`config.mk`:
```
export PLATFORM = ihp-sg13g2
export DESIGN_NAME = memory_arbiter_flat
export DESIGN_NICKNAME = d
export VERILOG_FILES = /design/src/rtl/memory_arbiter_pkg.sv /design/src/rtl/memory_arbiter_if.sv /design/src/rtl/memory_arbiter.sv /design/src/flat_wrapper.sv
export SDC_FILE = /design/constraint.sdc
export NUM_CORES = 1
export LEC_CHECK = 0
export ABC_AREA = 1
export BUFFER_PORTS_ARGS = -buffer_cell sg13g2_buf_2
export CORE_UTILIZATION = 28
export CTS_CLUSTER_DIAMETER = 30
export DETAILED_ROUTE_END_ITERATION = 8
export GPL_TIMING_DRIVEN = 0
export SLEW_MARGIN = 20
export SYNTH_ARGS = -nofsm -noshare
export SYNTH_HDL_FRONTEND = slang
export SYNTH_SLANG_ARGS = --single-unit
export TNS_END_PERCENT = 5
```
`constraint.sdc`:
```
create_clock -name clock -period 1.2 [get_ports clock]
set_clock_uncertainty 0.1 [all_clocks]
set_input_delay 0.06 -clock clock [delete_from_list [all_inputs] [get_ports clock]]
set_output_delay 0.06 -clock clock [all_outputs]
set_load 0.01 [all_outputs]
```
`src/rtl/memory_arbiter_pkg.sv`:
```
// rtl/memory_arbiter_pkg.sv - shared encodings and defaults for the memory port arbiter
package memory_arbiter_pkg;

    localparam int DEF_DATA_WIDTH   = 16;
    localparam int DEF_ADDR_WIDTH   = 16;
    localparam int DEF_MEM_WIDTH    = 13;
    localparam int DEF_STARVE_LIMIT = 4;
    localparam int STARVE_W         = 4;

    typedef enum logic {
        ARB      = 1'b0,
        DEV_RESP = 1'b1
    } arb_state_t;

    typedef enum logic {
        OWN_CPU = 1'b0,
        OWN_DEV = 1'b1
    } owner_t;

endpackage

```
`src/rtl/memory_arbiter_if.sv`:
```
// rtl/memory_arbiter_if.sv - CPU, device and memory_block signal bundle for the arbiter
interface memory_arbiter_if
    import memory_arbiter_pkg::*;
#(
    parameter int DATA_WIDTH = DEF_DATA_WIDTH,
    parameter int ADDR_WIDTH = DEF_ADDR_WIDTH
);
    logic                  cpu_req;
    logic                  cpu_halted;
    logic [ADDR_WIDTH-1:0] cpu_read_address;
    logic                  cpu_write_enable;
    logic [ADDR_WIDTH-1:0] cpu_write_address;
    logic [DATA_WIDTH-1:0] cpu_data_in;
    logic                  cpu_wait;
    logic [DATA_WIDTH-1:0] cpu_data_out;

    logic                  dev_req;
    logic                  dev_write;
    logic [ADDR_WIDTH-1:0] dev_address;
    logic [DATA_WIDTH-1:0] dev_wdata;
    logic                  dev_ack;
    logic                  dev_rvalid;
    logic [DATA_WIDTH-1:0] dev_rdata;
    logic                  dev_err;

    logic [ADDR_WIDTH-1:0] mem_read_address;
    logic [ADDR_WIDTH-1:0] mem_write_address;
    logic                  mem_write_enable;
    logic [DATA_WIDTH-1:0] mem_data_in;
    logic [DATA_WIDTH-1:0] mem_data_out;

    modport slave (
        input  cpu_req, cpu_halted, cpu_read_address, cpu_write_enable,
               cpu_write_address, cpu_data_in,
               dev_req, dev_write, dev_address, dev_wdata, mem_data_out,
        output cpu_wait, cpu_data_out, dev_ack, dev_rvalid, dev_rdata, dev_err,
               mem_read_address, mem_write_address, mem_write_enable, mem_data_in
    );

    modport master (
        output cpu_req, cpu_halted, cpu_read_address, cpu_write_enable,
               cpu_write_address, cpu_data_in,
               dev_req, dev_write, dev_address, dev_wdata, mem_data_out,
        input  cpu_wait, cpu_data_out, dev_ack, dev_rvalid, dev_rdata, dev_err,
               mem_read_address, mem_write_address, mem_write_enable, mem_data_in
    );

endinterface

```
`src/rtl/memory_arbiter.sv`:
```
// rtl/memory_arbiter.sv - shares the single memory_block port between CPU and one device
module memory_arbiter
    import memory_arbiter_pkg::*;
#(
    parameter int DATA_WIDTH   = DEF_DATA_WIDTH,
    parameter int ADDR_WIDTH   = DEF_ADDR_WIDTH,
    parameter int MEM_WIDTH    = DEF_MEM_WIDTH,
    parameter int STARVE_LIMIT = DEF_STARVE_LIMIT
) (
    input  logic              clock,
    input  logic              reset,
    memory_arbiter_if.slave   bus
);

    arb_state_t              r_state;
    logic [STARVE_W-1:0]     r_starve;
    owner_t                  r_rd_owner;
    logic [DATA_WIDTH-1:0]   r_cpu_hold;
    logic                    r_dev_read;
    logic                    r_dev_err;

    logic                    w_in_range;
    logic                    w_starved;
    logic                    w_dev_grant;
    logic                    w_resp;
    logic                    w_rvalid;

    assign w_in_range  = (bus.dev_address[ADDR_WIDTH-1:MEM_WIDTH] == '0);
    assign w_starved   = (r_starve == STARVE_W'(STARVE_LIMIT));
    assign w_dev_grant = (r_state == ARB) && bus.dev_req &&
                         (!bus.cpu_req || bus.cpu_halted || w_starved);
    assign w_resp      = (r_state == DEV_RESP);
    assign w_rvalid    = w_resp && r_dev_read && !r_dev_err;

    always_ff @(posedge clock or negedge reset) begin
        if (!reset) begin
            r_state    <= ARB;
            r_starve   <= '0;
            r_rd_owner <= OWN_CPU;
            r_cpu_hold <= '0;
            r_dev_read <= 1'b0;
            r_dev_err  <= 1'b0;
        end else begin
            r_rd_owner <= w_dev_grant ? OWN_DEV : OWN_CPU;
            // Keep the last CPU-owned read so a stalled CPU sees stable data.
            if (r_rd_owner == OWN_CPU)
                r_cpu_hold <= bus.mem_data_out;
            case (r_state)
                ARB: begin
                    if (w_dev_grant) begin
                        r_state    <= DEV_RESP;
                        r_starve   <= '0;
                        r_dev_read <= !bus.dev_write;
                        r_dev_err  <= !w_in_range;
                    end else if (!bus.dev_req) begin
                        r_starve <= '0;
                    end else if (!w_starved) begin
                        r_starve <= r_starve + STARVE_W'(1);
                    end
                end
                DEV_RESP: r_state <= ARB;
                default:  r_state <= ARB;
            endcase
        end
    end

    // Outputs are forced to zero while reset is held, whatever the inputs do.
    always_comb begin
        bus.cpu_wait          = 1'b0;
        bus.cpu_data_out      = '0;
        bus.dev_ack           = 1'b0;
        bus.dev_rvalid        = 1'b0;
        bus.dev_rdata         = '0;
        bus.dev_err           = 1'b0;
        bus.mem_read_address  = '0;
        bus.mem_write_address = '0;
        bus.mem_write_enable  = 1'b0;
        bus.mem_data_in       = '0;
        if (reset) begin
            bus.cpu_wait     = w_dev_grant && bus.cpu_req && !bus.cpu_halted;
            bus.cpu_data_out = (r_rd_owner == OWN_CPU) ? bus.mem_data_out : r_cpu_hold;
            bus.dev_ack      = w_resp;
            bus.dev_rvalid   = w_rvalid;
            bus.dev_rdata    = w_rvalid ? bus.mem_data_out : '0;
            bus.dev_err      = w_resp && r_dev_err;
            if (w_dev_grant) begin
                bus.mem_read_address  = bus.dev_address;
                bus.mem_write_address = bus.dev_address;
                bus.mem_write_enable  = bus.dev_write && w_in_range;
                bus.mem_data_in       = bus.dev_wdata;
            end else begin
                bus.mem_read_address  = bus.cpu_read_address;
                bus.mem_write_address = bus.cpu_write_address;
                bus.mem_write_enable  = bus.cpu_write_enable;
                bus.mem_data_in       = bus.cpu_data_in;
            end
        end
    end

endmodule

```
`src/flat_wrapper.sv`:
```
// flat-port wrapper written by rule: the top's interface ports become plain ports
module memory_arbiter_flat import memory_arbiter_pkg::*;
#(
    parameter int DATA_WIDTH   = DEF_DATA_WIDTH,
    parameter int ADDR_WIDTH   = DEF_ADDR_WIDTH,
    parameter int MEM_WIDTH    = DEF_MEM_WIDTH,
    parameter int STARVE_LIMIT = DEF_STARVE_LIMIT
)
  (clock, reset, bus_cpu_req, bus_cpu_halted, bus_cpu_read_address, bus_cpu_write_enable, bus_cpu_write_address, bus_cpu_data_in, bus_dev_req, bus_dev_write, bus_dev_address, bus_dev_wdata, bus_mem_data_out, bus_cpu_wait, bus_cpu_data_out, bus_dev_ack, bus_dev_rvalid, bus_dev_rdata, bus_dev_err, bus_mem_read_address, bus_mem_write_address, bus_mem_write_enable, bus_mem_data_in);
  memory_arbiter_if #(.DATA_WIDTH(DATA_WIDTH), .ADDR_WIDTH(ADDR_WIDTH)) bus_i ();
  input  logic clock;
  input  logic reset;
  input wire logic [$bits(bus_i.cpu_req)-1:0] bus_cpu_req;
  input wire logic [$bits(bus_i.cpu_halted)-1:0] bus_cpu_halted;
  input wire logic [$bits(bus_i.cpu_read_address)-1:0] bus_cpu_read_address;
  input wire logic [$bits(bus_i.cpu_write_enable)-1:0] bus_cpu_write_enable;
  input wire logic [$bits(bus_i.cpu_write_address)-1:0] bus_cpu_write_address;
  input wire logic [$bits(bus_i.cpu_data_in)-1:0] bus_cpu_data_in;
  input wire logic [$bits(bus_i.dev_req)-1:0] bus_dev_req;
  input wire logic [$bits(bus_i.dev_write)-1:0] bus_dev_write;
  input wire logic [$bits(bus_i.dev_address)-1:0] bus_dev_address;
  input wire logic [$bits(bus_i.dev_wdata)-1:0] bus_dev_wdata;
  input wire logic [$bits(bus_i.mem_data_out)-1:0] bus_mem_data_out;
  output wire logic [$bits(bus_i.cpu_wait)-1:0] bus_cpu_wait;
  output wire logic [$bits(bus_i.cpu_data_out)-1:0] bus_cpu_data_out;
  output wire logic [$bits(bus_i.dev_ack)-1:0] bus_dev_ack;
  output wire logic [$bits(bus_i.dev_rvalid)-1:0] bus_dev_rvalid;
  output wire logic [$bits(bus_i.dev_rdata)-1:0] bus_dev_rdata;
  output wire logic [$bits(bus_i.dev_err)-1:0] bus_dev_err;
  output wire logic [$bits(bus_i.mem_read_address)-1:0] bus_mem_read_address;
  output wire logic [$bits(bus_i.mem_write_address)-1:0] bus_mem_write_address;
  output wire logic [$bits(bus_i.mem_write_enable)-1:0] bus_mem_write_enable;
  output wire logic [$bits(bus_i.mem_data_in)-1:0] bus_mem_data_in;
  assign bus_i.cpu_req = bus_cpu_req;
  assign bus_i.cpu_halted = bus_cpu_halted;
  assign bus_i.cpu_read_address = bus_cpu_read_address;
  assign bus_i.cpu_write_enable = bus_cpu_write_enable;
  assign bus_i.cpu_write_address = bus_cpu_write_address;
  assign bus_i.cpu_data_in = bus_cpu_data_in;
  assign bus_i.dev_req = bus_dev_req;
  assign bus_i.dev_write = bus_dev_write;
  assign bus_i.dev_address = bus_dev_address;
  assign bus_i.dev_wdata = bus_dev_wdata;
  assign bus_i.mem_data_out = bus_mem_data_out;
  assign bus_cpu_wait = bus_i.cpu_wait;
  assign bus_cpu_data_out = bus_i.cpu_data_out;
  assign bus_dev_ack = bus_i.dev_ack;
  assign bus_dev_rvalid = bus_i.dev_rvalid;
  assign bus_dev_rdata = bus_i.dev_rdata;
  assign bus_dev_err = bus_i.dev_err;
  assign bus_mem_read_address = bus_i.mem_read_address;
  assign bus_mem_write_address = bus_i.mem_write_address;
  assign bus_mem_write_enable = bus_i.mem_write_enable;
  assign bus_mem_data_in = bus_i.mem_data_in;
  memory_arbiter #(.DATA_WIDTH(DATA_WIDTH), .ADDR_WIDTH(ADDR_WIDTH), .MEM_WIDTH(MEM_WIDTH), .STARVE_LIMIT(STARVE_LIMIT)) u_core (.clock(clock), .reset(reset), .bus(bus_i));
endmodule
```
==> results.md, run 1 <==
* Worst Hold Class: in -> reg
* RSZ-0062 raised after global routing: yes
* Global placement routability congestion at 0.627
* Clock insertion delay at the later pin of the skew report at 190 ps
* Mean Syn Cell Area at 10.8 µm²
* ANT cells at 0
* Status: finished with violations
* Initial antenna violation count at 0
* Dpl hpwl at 11900 µm
* Tap Count at 0
* Clock-pin slew on the worst setup and hold paths at roughly 50 ps
* Xor/xnor share of the synthesized area at 1.22%
* Worst setup margin at -134 ps
* Compound-Gate Fraction of Synth Area at under 10%
* Cell Count Post-Placement at 544
* Failing checks: setup timing
* GRT Total Usage at 8.69%
* Critical path type: reg -> out
* Post-route DRC at 0
* Max FO, Critical Path at 8
* Max-fanout violation count at 0
* DRT Wirelength at 14700 µm
* Post-synthesis mux area share at 0%
* Number of CTS-inserted buffers at 5
* Post-Synthesis Net Count at 432
* Die Span Y at 148 µm
* I/O Pins at 188
* Required time worst endpoint at 1040 ps
* PortBufs at 187
* Pwr dens at 370 mW/mm²
* Iteration count of the initial detailed-routing pass at 4
* Post-Synthesis Cells at 329
* Seq/Total Area, Yosys at 31.6%
* Clk buf depth at 2
* Vias/cell at 5.07
* Vias in the first global route at approximately 3100
* Nets at 693
* Total grt overflow at 0
* Max Freq at 0.750 GHz
* Clk Tree Root Cell: buf_4
* First-pass GRT wire length at 21500 µm
* Area Overhead vs Synth at 90.3%
* Worst-Margin Slew at between 200 and 250 ps
* Iteration-0 DRC Markers at about 140
* Total power at 2.51 mW
* Warnings from Yosys at 1
* Die width at 148 µm
* Main combinational cell family by area after synthesis: simple AND/OR/NAND/NOR gates
* CP Launch Type: register
* Slew margin rel. at 90.1%
* CTS sink cnt at 23
* Crit end category: output pin
* Final Max Slew Viols at 0
* Max-cap violation count at 0
* Tmin final at 1330 ps
* Flip-flop and latch count after synthesis at 23
* Crit path DAT at 1170 ps
* Routed wire per std cell at 24.9 µm
* Commonest non-fill, non-tap cell in the layout: buf_2
* Worst hold slack at 2.39 ps
* Largest net degree at the start of global routing at 9
* Hold Vio Cnt, Final at 0
* Final Instance Count excl. Fillers at 589
* CTS tree: done
* Final setup viols at 60
* Setup TNS at -4650 ps
* Yosys cell types at 17
* Final clock period utilization by the worst path at 111%
* Initial Util at 28.9%
* Row count at 29
* Pleak at 399 nW
* Most frequent cells in the layout: 199 x buf_2, 73 x nor2_1, 39 x nand2_1
* Simple-gate share of the synthesized area at a little under half
* # H-tree levels at 2
* Floorplan Core Area at around 0.012 mm²
* Share of layout cells above drive strength 1 at 51.8%
* Antenna Nets Post-Route at 0
* Die area at 0.0218 mm²
* Vias at 2985
* Maximum VDD drop at 0.00400 V
* Syn Std Cell Area at 0.00356 mm²
## critical path, stage by stage, from the launching register on
cell and delay [ps]:
dfrbpq_2 200, inv_4 30, nor2_2 30, nand2_2 40, nand2_2 100, nand2_2 80
buf_4 100, buf_2 80, buf_8 90, nand2_1 50, a21oi_1 80, buf_2 110
## cell type report
type                    count  area (µm²)
fillers                   743        5530
repair buffers            254        2740
multi-input cells         257        2350
flip-flops and latches     23        1130
plain buffers              23         312
inverters                  26         165
clock buffers               5        72.6
clock inverters             1        5.44
## cells in the mapped netlist (all sizes together)
master | n | area share [%]
inv | 26 | 4.1
nor2 | 88 | 18
nor4 | 1 | 0.31
xnor2 | 3 | 1.2
dfrbpq | 23 | 32
buf | 23 | 5.7
nor3 | 17 | 4.3
nand3 | 33 | 8.4
nor2b | 17 | 4.3
nand2 | 59 | 12
o21ai | 2 | 0.51
a21oi | 37 | 9.4
## logic make-up after synthesis
kind of cell	Yosys count
AOI/OAI and AO/OA	39
DFF	23
buffers and inverters	49
xor gates and xnor gates	3
and+or+nand+nor	215
## state kept, by name, indices dropped and copies added (netlist names)
signal / flops
u_core.r_dev_read: 1
u_core.r_rd_owner: 1
u_core.r_dev_err: 1
u_core.r_starve: 4
u_core.r_cpu_hold: 16
## metal layers
metal / global-route usage (%) / up-vias / wire [µm]
Metal5: 0 / - / 0
Metal4: 0.275 / 0 / 564
Metal3: 14.6 / 81 / 6780
Metal2: 20.6 / 1321 / 7340
Metal1: - / 1583 / -
## path summary, 6_finish.rpt
path                                                start  slack (ps)                              end  cells past startpoint
max                        u_core.r_starve[2]$_DFFE_PN0P_        -130         bus_mem_write_address[2]                     11
min                                  bus_mem_data_out[14]           2  u_core.r_cpu_hold[14]$_DFF_PN0_                      3
max reg2reg                u_core.r_starve[2]$_DFFE_PN0P_         -50   u_core.r_starve[3]$_DFFE_PN0P_                     13
min reg2reg                 u_core.r_dev_read$_DFFE_PN0P_         190    u_core.r_dev_read$_DFFE_PN0P_                      2
max in group asynchronous                           reset         720     u_core.r_dev_err$_DFFE_PN0P_                      2
min in group asynchronous                           reset          60  u_core.r_cpu_hold[12]$_DFF_PN0_                      2
## what timing repair did
item                                   CTS  global route
gates resized for setup                 97            55
pin swaps                               17             8
hold buffers                            16             0
setup buffers                           16            10
endpoints found under the hold margin   18             0
setup endpoints to repair               90            70
## where the power goes
| part | switching (mW) | total (mW) | internal, mW |
|---|---|---|---|
| combinational | 0.466 | 0.997 | 0.530 |
| clock | 0.162 | 0.319 | 0.156 |
| sequential | 0.0345 | 1.19 | 1.16 |
## stage by stage
stage               util, %  area [µm²]  setup slack (ps)
floorplan                 -        3560               229
finish                 55.1        6780              -134
global route           55.1        6780              -207
CTS                    51.9        6400              -115
global placement       42.7        5260              -255
detailed placement     44.4        5460              -682
Power figures use the tool's default switching activity.
==> run 2, diff against run 1 <==
==> constraint.sdc (replaced) <==
create_clock -name clock -period 1.2 [get_ports clock]
set_clock_uncertainty 0.1 [all_clocks]
set_input_delay 0.24 -clock clock [delete_from_list [all_inputs] [get_ports clock]]
set_output_delay 0.24 -clock clock [all_outputs]
set_load 0.01 [all_outputs]
==> results.md, run 2 (synthesized netlist as in run 1, its figures left out) <==
* Status: finished with violations
* Failing checks: setup timing
* Maximum VDD drop at 0.00392 V (-2.0%)
* Max-fanout violation count at 0 (unchanged)
* Crit path DAT at 1180 ps (about the same)
* Die Span Y at 148 µm (unchanged)
* Post-route DRC at 0 (unchanged)
* Hold Crit Start: bus_dev_write
* Worst path max stage delay at 200 ps (about the same)
* Filler cells at 740 (-0.40%)
* Worst setup margin at -317 ps (-183 ps)
* GRT Total Usage at 8.69% (unchanged)
* Tap Count at 0 (unchanged)
* Die area at 0.0218 mm² (unchanged)
* Metal4 GRT Util at 0.148% (-0.13 points)
* Final Max Slew Viols at 0 (unchanged)
* Commonest non-fill, non-tap cell in the layout: buf_2
* Largest net degree at the start of global routing at 9 (unchanged)
* Initial Util at 28.9% (unchanged)
* Slowest cell on the critical path: dfrbpq_2
* Clock power frac at 12.5% (-0.2 points)
* Pint at 1.87 mW (+1.5%)
* Iteration-0 DRC Markers at 134 (-5.0%)
* Slew margin rel. at 90.5% (+0.38 points)
* GRT busiest layer: Metal2
* GR Metal2 Demand/Resource at 20.8% (+0.21 points)
* Total power at 2.56 mW (+2.3%)
* Critical path type: reg -> out
* R2r worst-path depth at 16 (+3)
* Worst Hold Class: in -> reg
* PortBufs at 187 (unchanged)
* # H-tree levels at 2 (unchanged)
* Final clock period utilization by the worst path at 126% (+15 points)
* CTS tree: done
* Clock insertion delay at the later pin of the skew report at 190 ps (about the same)
* Max-cap violation count at 0 (unchanged)
* Tmin final at 1520 ps (+183 ps)
* First-pass GRT wire length at 21300 µm (-0.90%)
* RSZ-0062 raised after global routing: yes
* Die width at 148 µm (unchanged)
* Max FO, Critical Path at 8 (unchanged)
* Clk Tree Root Cell: buf_4
* Setup slack, reg-to-reg at -240 ps (-190 ps)
* Hold Vio Cnt, Final at 0 (unchanged)
* I/O Pins at 188 (unchanged)
* Antenna Nets Post-Route at 0 (unchanged)
* CTS sink cnt at 23 (unchanged)
* Routed wire per std cell at 25.4 µm (+2.0%)
* Initial antenna violation count at 0 (unchanged)
* Largest register FFs at 16 (unchanged)
* Hold path cells at 2 (-1)
* Final setup viols at 81 (+35%)
* Worst-Margin Slew at 239 ps (-9.45 ps)
* Sum of buffers and inverters on the critical path at 4 (-1)
* Global Route Metal3 Usage at 14.5% (-0.065 points)
* Dpl hpwl at 11800 µm (-0.35%)
* Nets at 681 (-1.7%)
* CP top delay family: buffers and inverters
* Cell breakdown of the critical path: nor2b_1, buf_4, buf_2, buf_4, nand3_1, a21oi_2, buf_2
* Area Overhead vs Synth at 93.3%
* Hold EP: u_core.r_dev_read$_DFFE_PN0P_
* # hold bufs at CTS at 0 (-16)
* Largest regs: u_core.r_cpu_hold: 16 flops, u_core.r_starve: 4 flops
* Clock-pin slew on the worst setup and hold paths at 50 ps (about the same)
* Pwr dens at 372 mW/mm² (+0.67%)
* Net Switching at 0.691 mW (+4.2%)
* Share of layout cells above drive strength 1 at 58.4% (+6.6 points)
* Number of CTS-inserted buffers at 5 (unchanged)
* CP Launch Type: register
* Global placement routability congestion at 0.612 (-2.4%)
* Max Freq at 0.659 GHz (-12%)
* Floorplan Core Area at 0.0123 mm² (unchanged)
* Total grt overflow at 0 (unchanged)
* Pleak at 392 nW (-1.8%)
* Most frequent cells in the layout: 195 x buf_2, 65 x nor2_1, 34 x buf_1
* Switch share at 27.0% (+0.51 points)
* ANT cells at 0 (unchanged)
* Iteration count of the initial detailed-routing pass at 4 (unchanged)
* DRT Wirelength at 14700 µm (-0.10%)
* Largest register by flop count: u_core.r_cpu_hold
* Vias at 2944 (-1.4%)
* Row count at 29 (unchanged)
* Post-Place Worst Slack at -1130 ps (-447 ps)
* Worst r2r src: u_core.r_starve[2]$_DFFE_PN0P_
* Comb pwr share at 41.0% (+1.2 points)
* Clk buf depth at 2 (unchanged)
* Critical R2R Capture: u_core.r_starve[3]$_DFFE_PN0P_
* Crit end category: output pin
* Sequential share of power at 46.4% (-1.1 points)
* Required time worst endpoint at 860 ps (-180 ps)
* Vias/cell at 5.10 (+0.68%)
* Vias in the first global route at 3110 (unchanged)
[run 2: final cells by class]
| class | instances | area, µm² | share of cell area [%] |
|---|---|---|---|
| clock buffer | 5 | 72.6 | 1.05 |
| timing repair buffer | 245 | 2630 | 38.3 |
| sequential | 23 | 1130 | 16.4 |
| multi-input combinational | 257 | 2510 | 36.5 |
| clock inverter | 1 | 5.44 | 0.0790 |
| inverter | 26 | 172 | 2.50 |
| buffer | 20 | 359 | 5.22 |
[run 2: worst reg2reg max path: stages (launching register included)]
cell      delay [ps]
dfrbpq_1         180
inv_2             30
buf_1             70
buf_1             70
buf_1             70
buf_1             60
buf_1             60
buf_1             60
buf_1             70
buf_1             70
buf_1             70
buf_1             70
buf_1             60
buf_2             80
nor2_2            30
xnor2_1           90
a21oi_1           70
[run 2: repair_timing]
item	CTS	global route
setup buffers	31	3
gates resized for setup	136	65
endpoints found under the setup margin	93	86
pin swaps	35	18
[run 2: worst max-delay path by stage]
stage | start | endpoint | slack, ps | depth (start not counted)
after floorplan | reset | bus_dev_rdata[10] | 20 | 6
after global placement | reset | bus_mem_write_address[13] | -590 | 7
after detailed placement | reset | bus_mem_write_address[12] | -1130 | 12
after CTS | u_core.r_starve[2]$_DFFE_PN0P_ | bus_mem_read_address[0] | -290 | 11
after global routing | u_core.r_starve[2]$_DFFE_PN0P_ | bus_mem_read_address[4] | -400 | 11
final | u_core.r_rd_owner$_DFF_PN0_ | bus_mem_read_address[4] | -320 | 7
[run 2: power by group through the flow]
| stage | logic (mW) | clock network [mW] | registers [mW] |
|---|---|---|---|
| final | 1.05 | 0.321 | 1.19 |
| after global routing | 1.14 | 0.356 | 1.20 |
| after CTS | 0.951 | 0.328 | 1.18 |
| after detailed placement | 0.721 | 0 | 1.19 |
| after global placement | 0.677 | 0 | 1.19 |
| after floorplan | 0.357 | 0 | 1.18 |
[run 2: per-stage QoR]
step | std cells | hold WS (ps) | util, % | setup TNS, ps | cell area [µm²]
2_1_floorplan | 329 | 168 | - | 0 | 3570
3_5_place_dp | 543 | 183 | 44.3 | -63600 | 5460
3_3_place_gp | 516 | 180 | 42.7 | -34270 | 5260
5_1_grt | 577 | 93.1 | 55.9 | -25260 | 6890
4_1_cts | 578 | 94.5 | 52.7 | -17770 | 6490
6_report | 577 | 96.2 | 55.9 | -18110 | 6890
[run 2: metal layers]
metal | up-vias | wire, µm | part of all wire [%]
Metal1 | 1565 | - | -
Metal2 | 1327 | 7540 | 51
Metal3 | 52 | 6760 | 46
Metal4 | 0 | 370 | 2.5
Metal5 | - | 0 | 0
==> run 3, diff against run 2 <==
--- a/config.mk
+++ b/config.mk
@@ -11,6 +11,7 @@
 export CTS_CLUSTER_DIAMETER = 30
 export DETAILED_ROUTE_END_ITERATION = 8
 export GPL_TIMING_DRIVEN = 0
+export REMOVE_ABC_BUFFERS = 1
 export SLEW_MARGIN = 20
 export SYNTH_ARGS = -nofsm -noshare
 export SYNTH_HDL_FRONTEND = slang
==> results.md, run 3 (synthesized netlist as in run 1, its figures left out) <==
* Status: finished with violations
* Failing checks: setup timing
* Final clock period utilization by the worst path at 130% (+3.3 points)
* Worst r2r src: u_core.r_starve[2]$_DFFE_PN0P_
* Slowest cell on the critical path: dfrbpq_1
* Largest register FFs at 16 (unchanged)
* Maximum VDD drop at 0.00571 V (+46%)
* Max FO, Critical Path at 8 (unchanged)
* Worst-Margin Slew at 209 ps (-29.5 ps)
* Row count at 29 (unchanged)
* CP Launch Type: register
* Largest net degree at the start of global routing at 9 (unchanged)
* Final Max Slew Viols at 0 (unchanged)
* Pwr dens at 380 mW/mm² (+2.2%)
* Iteration-0 DRC Markers at 201 (+50%)
* Hold Crit Start: bus_dev_write
* Critical R2R Capture: u_core.r_starve[0]$_DFFE_PN0P_
* Die Span Y at 148 µm (unchanged)
* CTS sink cnt at 23 (unchanged)
* Pleak at 404 nW (+3.1%)
* Routed wire length on Metal4 at 329 µm (-11%)
* Max Freq at 0.643 GHz (-2.5%)
* Vias at 2902 (-1.4%)
* Vias/cell at 5.05 (-1.1%)
* R2r worst-path depth at 18 (+2)
* Metal3 wire len at 6740 µm (-0.21%)
* Max-fanout violation count at 0 (unchanged)
* Vias in the first global route at 3055 (-1.8%)
* RSZ-0062 raised after global routing: yes
* Global placement routability congestion at 0.626 (+2.3%)
* Slew margin rel. at 91.6% (+1.2 points)
* Cell Count Post-Placement at 537 (-1.1%)
* Sum of buffers and inverters on the critical path at 7 (+3)
* Crit end category: output pin
* Area Overhead vs Synth at 85.1%
* Clk buf depth at 2 (unchanged)
* Max-cap violation count at 0 (unchanged)
* Total power at 2.51 mW (-2.1%)
* Number of CTS-inserted buffers at 5 (unchanged)
* Worst path max stage delay at 190 ps (about the same)
* Initial antenna violation count at 0 (unchanged)
* Antenna Nets Post-Route at 0 (unchanged)
* Clk Tree Root Cell: buf_4
* Clock insertion delay at the later pin of the skew report at 190 ps (about the same)
* Die area at 0.0218 mm² (unchanged)
* Die width at 148 µm (unchanged)
* CP top delay family: buffers and inverters
* Required time worst endpoint at 860 ps (about the same)
* Sequential share of power at 47.6% (+1.2 points)
* Total grt overflow at 0 (unchanged)
* Commonest non-fill, non-tap cell in the layout: buf_2
* ANT cells at 0 (unchanged)
* Most frequent cells in the layout: 196 x buf_2, 59 x nor2_1, 41 x nand2_1
* Hold Vio Cnt, Final at 0 (unchanged)
* Clock power frac at 12.8% (+0.3 points)
* CTS tree: done
* Net Switching at 0.673 mW (-2.6%)
* Dpl hpwl at 11600 µm (-2.0%)
* Tap Count at 0 (unchanged)
* Pint at 1.83 mW (-1.9%)
* Clock-pin slew on the worst setup and hold paths at 50 ps (about the same)
* I/O Pins at 188 (unchanged)
* Metal2 Wirelength at 7220 µm (-4.3%)
* Largest register by flop count: u_core.r_cpu_hold
* Final setup viols at 81 (unchanged)
* Iteration count of the initial detailed-routing pass at 4 (unchanged)
* Hold EP: u_core.r_dev_read$_DFFE_PN0P_
* Largest regs: u_core.r_cpu_hold: 16 flops, u_core.r_starve: 4 flops
* Worst Hold Class: in -> reg
* Share of layout cells above drive strength 1 at 52.0% (-6.4 points)
* DRT Wirelength at 14300 µm (-2.6%)
* Switch share at 26.8% (-0.14 points)
* Critical Path Most Common Cell: nand2_2
* Final Instance Count excl. Fillers at 575 (-0.35%)
* Routed wire per std cell at 24.9 µm (-2.3%)
* Tmin final at 1560 ps (+39.1 ps)
* # H-tree levels at 2 (unchanged)
* Comb pwr share at 39.6% (-1.4 points)
* Hold path cells at 2 (unchanged)
* Nets at 679 (-0.29%)
* GRT Total Usage at 8.67% (-0.023 points)
* Initial Util at 28.9% (unchanged)
* Worst setup margin at -356 ps (-39.1 ps)
* # hold bufs at CTS at 0 (unchanged)
* Crit path DAT at 1220 ps (+40 ps)
* Cell breakdown of the critical path: inv_2, nor2_2, nand2_2, nand2_2, buf_8, nand2_2, buf_8, inv_8, buf_16, buf_1, nor2_1, nor2_1, buf_2
* Critical path type: reg -> out
* Floorplan Core Area at 0.0123 mm² (unchanged)
* First-pass GRT wire length at 21400 µm (+0.40%)
* PortBufs at 187 (unchanged)
* Post-route DRC at 0 (unchanged)
* Setup slack, reg-to-reg at -280 ps (-40 ps)
run 3: worst register-to-register path: stages (launching register included):
cell and delay, ps:
dfrbpq_1 190, inv_2 40, nor2_2 60, nand2_2 60, buf_1 80, buf_1 70, buf_1 60, buf_1 60
buf_1 60, buf_1 70, buf_1 60, buf_1 60, buf_1 60, buf_1 60, buf_1 60, buf_1 60
buf_1 60, nand3_1 40, a21oi_1 60
run 3: power by group through the flow:
stage               logic, mW  registers, mW  clock network, mW
floorplan               0.325           1.19                  0
global placement        0.649           1.20                  0
detailed placement      0.709           1.19                  0
CTS                     0.982           1.19              0.326
global route             1.08           1.20              0.358
finish                  0.992           1.19              0.321
run 3: worst max-delay path by stage:
stage,startpoint,to,slack (ps),cells after the start
after floorplan,u_core.r_rd_owner$_DFF_PN0_,bus_mem_data_in[0],-1190,5
after global placement,u_core.r_rd_owner$_DFF_PN0_,bus_mem_data_in[7],-2300,6
after detailed placement,u_core.r_rd_owner$_DFF_PN0_,bus_mem_data_in[7],-820,12
after CTS,u_core.r_starve[2]$_DFFE_PN0P_,bus_mem_data_in[11],-380,13
after global routing,u_core.r_starve[2]$_DFFE_PN0P_,bus_mem_write_address[2],-450,9
final,u_core.r_starve[2]$_DFFE_PN0P_,bus_mem_data_in[4],-360,13
run 3: metal layers:
metal	GRT usage, %	part of all wire, %
Metal5	0	0
Metal4	0.148	2.3
Metal3	14.3	47
Metal2	21.1	51
run 3: layout make-up:
| cell class | instances | area [µm²] |
|---|---|---|
| inverters | 26 | 161 |
| clock inverters | 1 | 5.44 |
| fillers | 771 | 5720 |
| clock buffers | 5 | 72.6 |
| flip-flops and latches | 23 | 1130 |
| repair buffers | 263 | 2880 |
| multi-input cells | 257 | 2340 |
run 3: what timing repair did:
action | CTS | global route
endpoints found under the setup margin | 104 | 86
pin swaps | 23 | 7
resized for setup | 139 | 23
setup buffers | 47 | 2
run 3: per-stage QoR:
stage	setup slack, ps	hold WS [ps]	setup TNS (ps)	utilization [%]	area (µm²)
6_report	-356	98.1	-19090	53.6	6600
3_5_place_dp	-825	190	-55050	43.7	5380
3_3_place_gp	-2300	180	-140860	41.1	5060
4_1_cts	-380	95.3	-21900	53.5	6580
2_1_floorplan	-1190	168	-58450	-	3360
5_1_grt	-450	94.6	-26410	53.6	6600
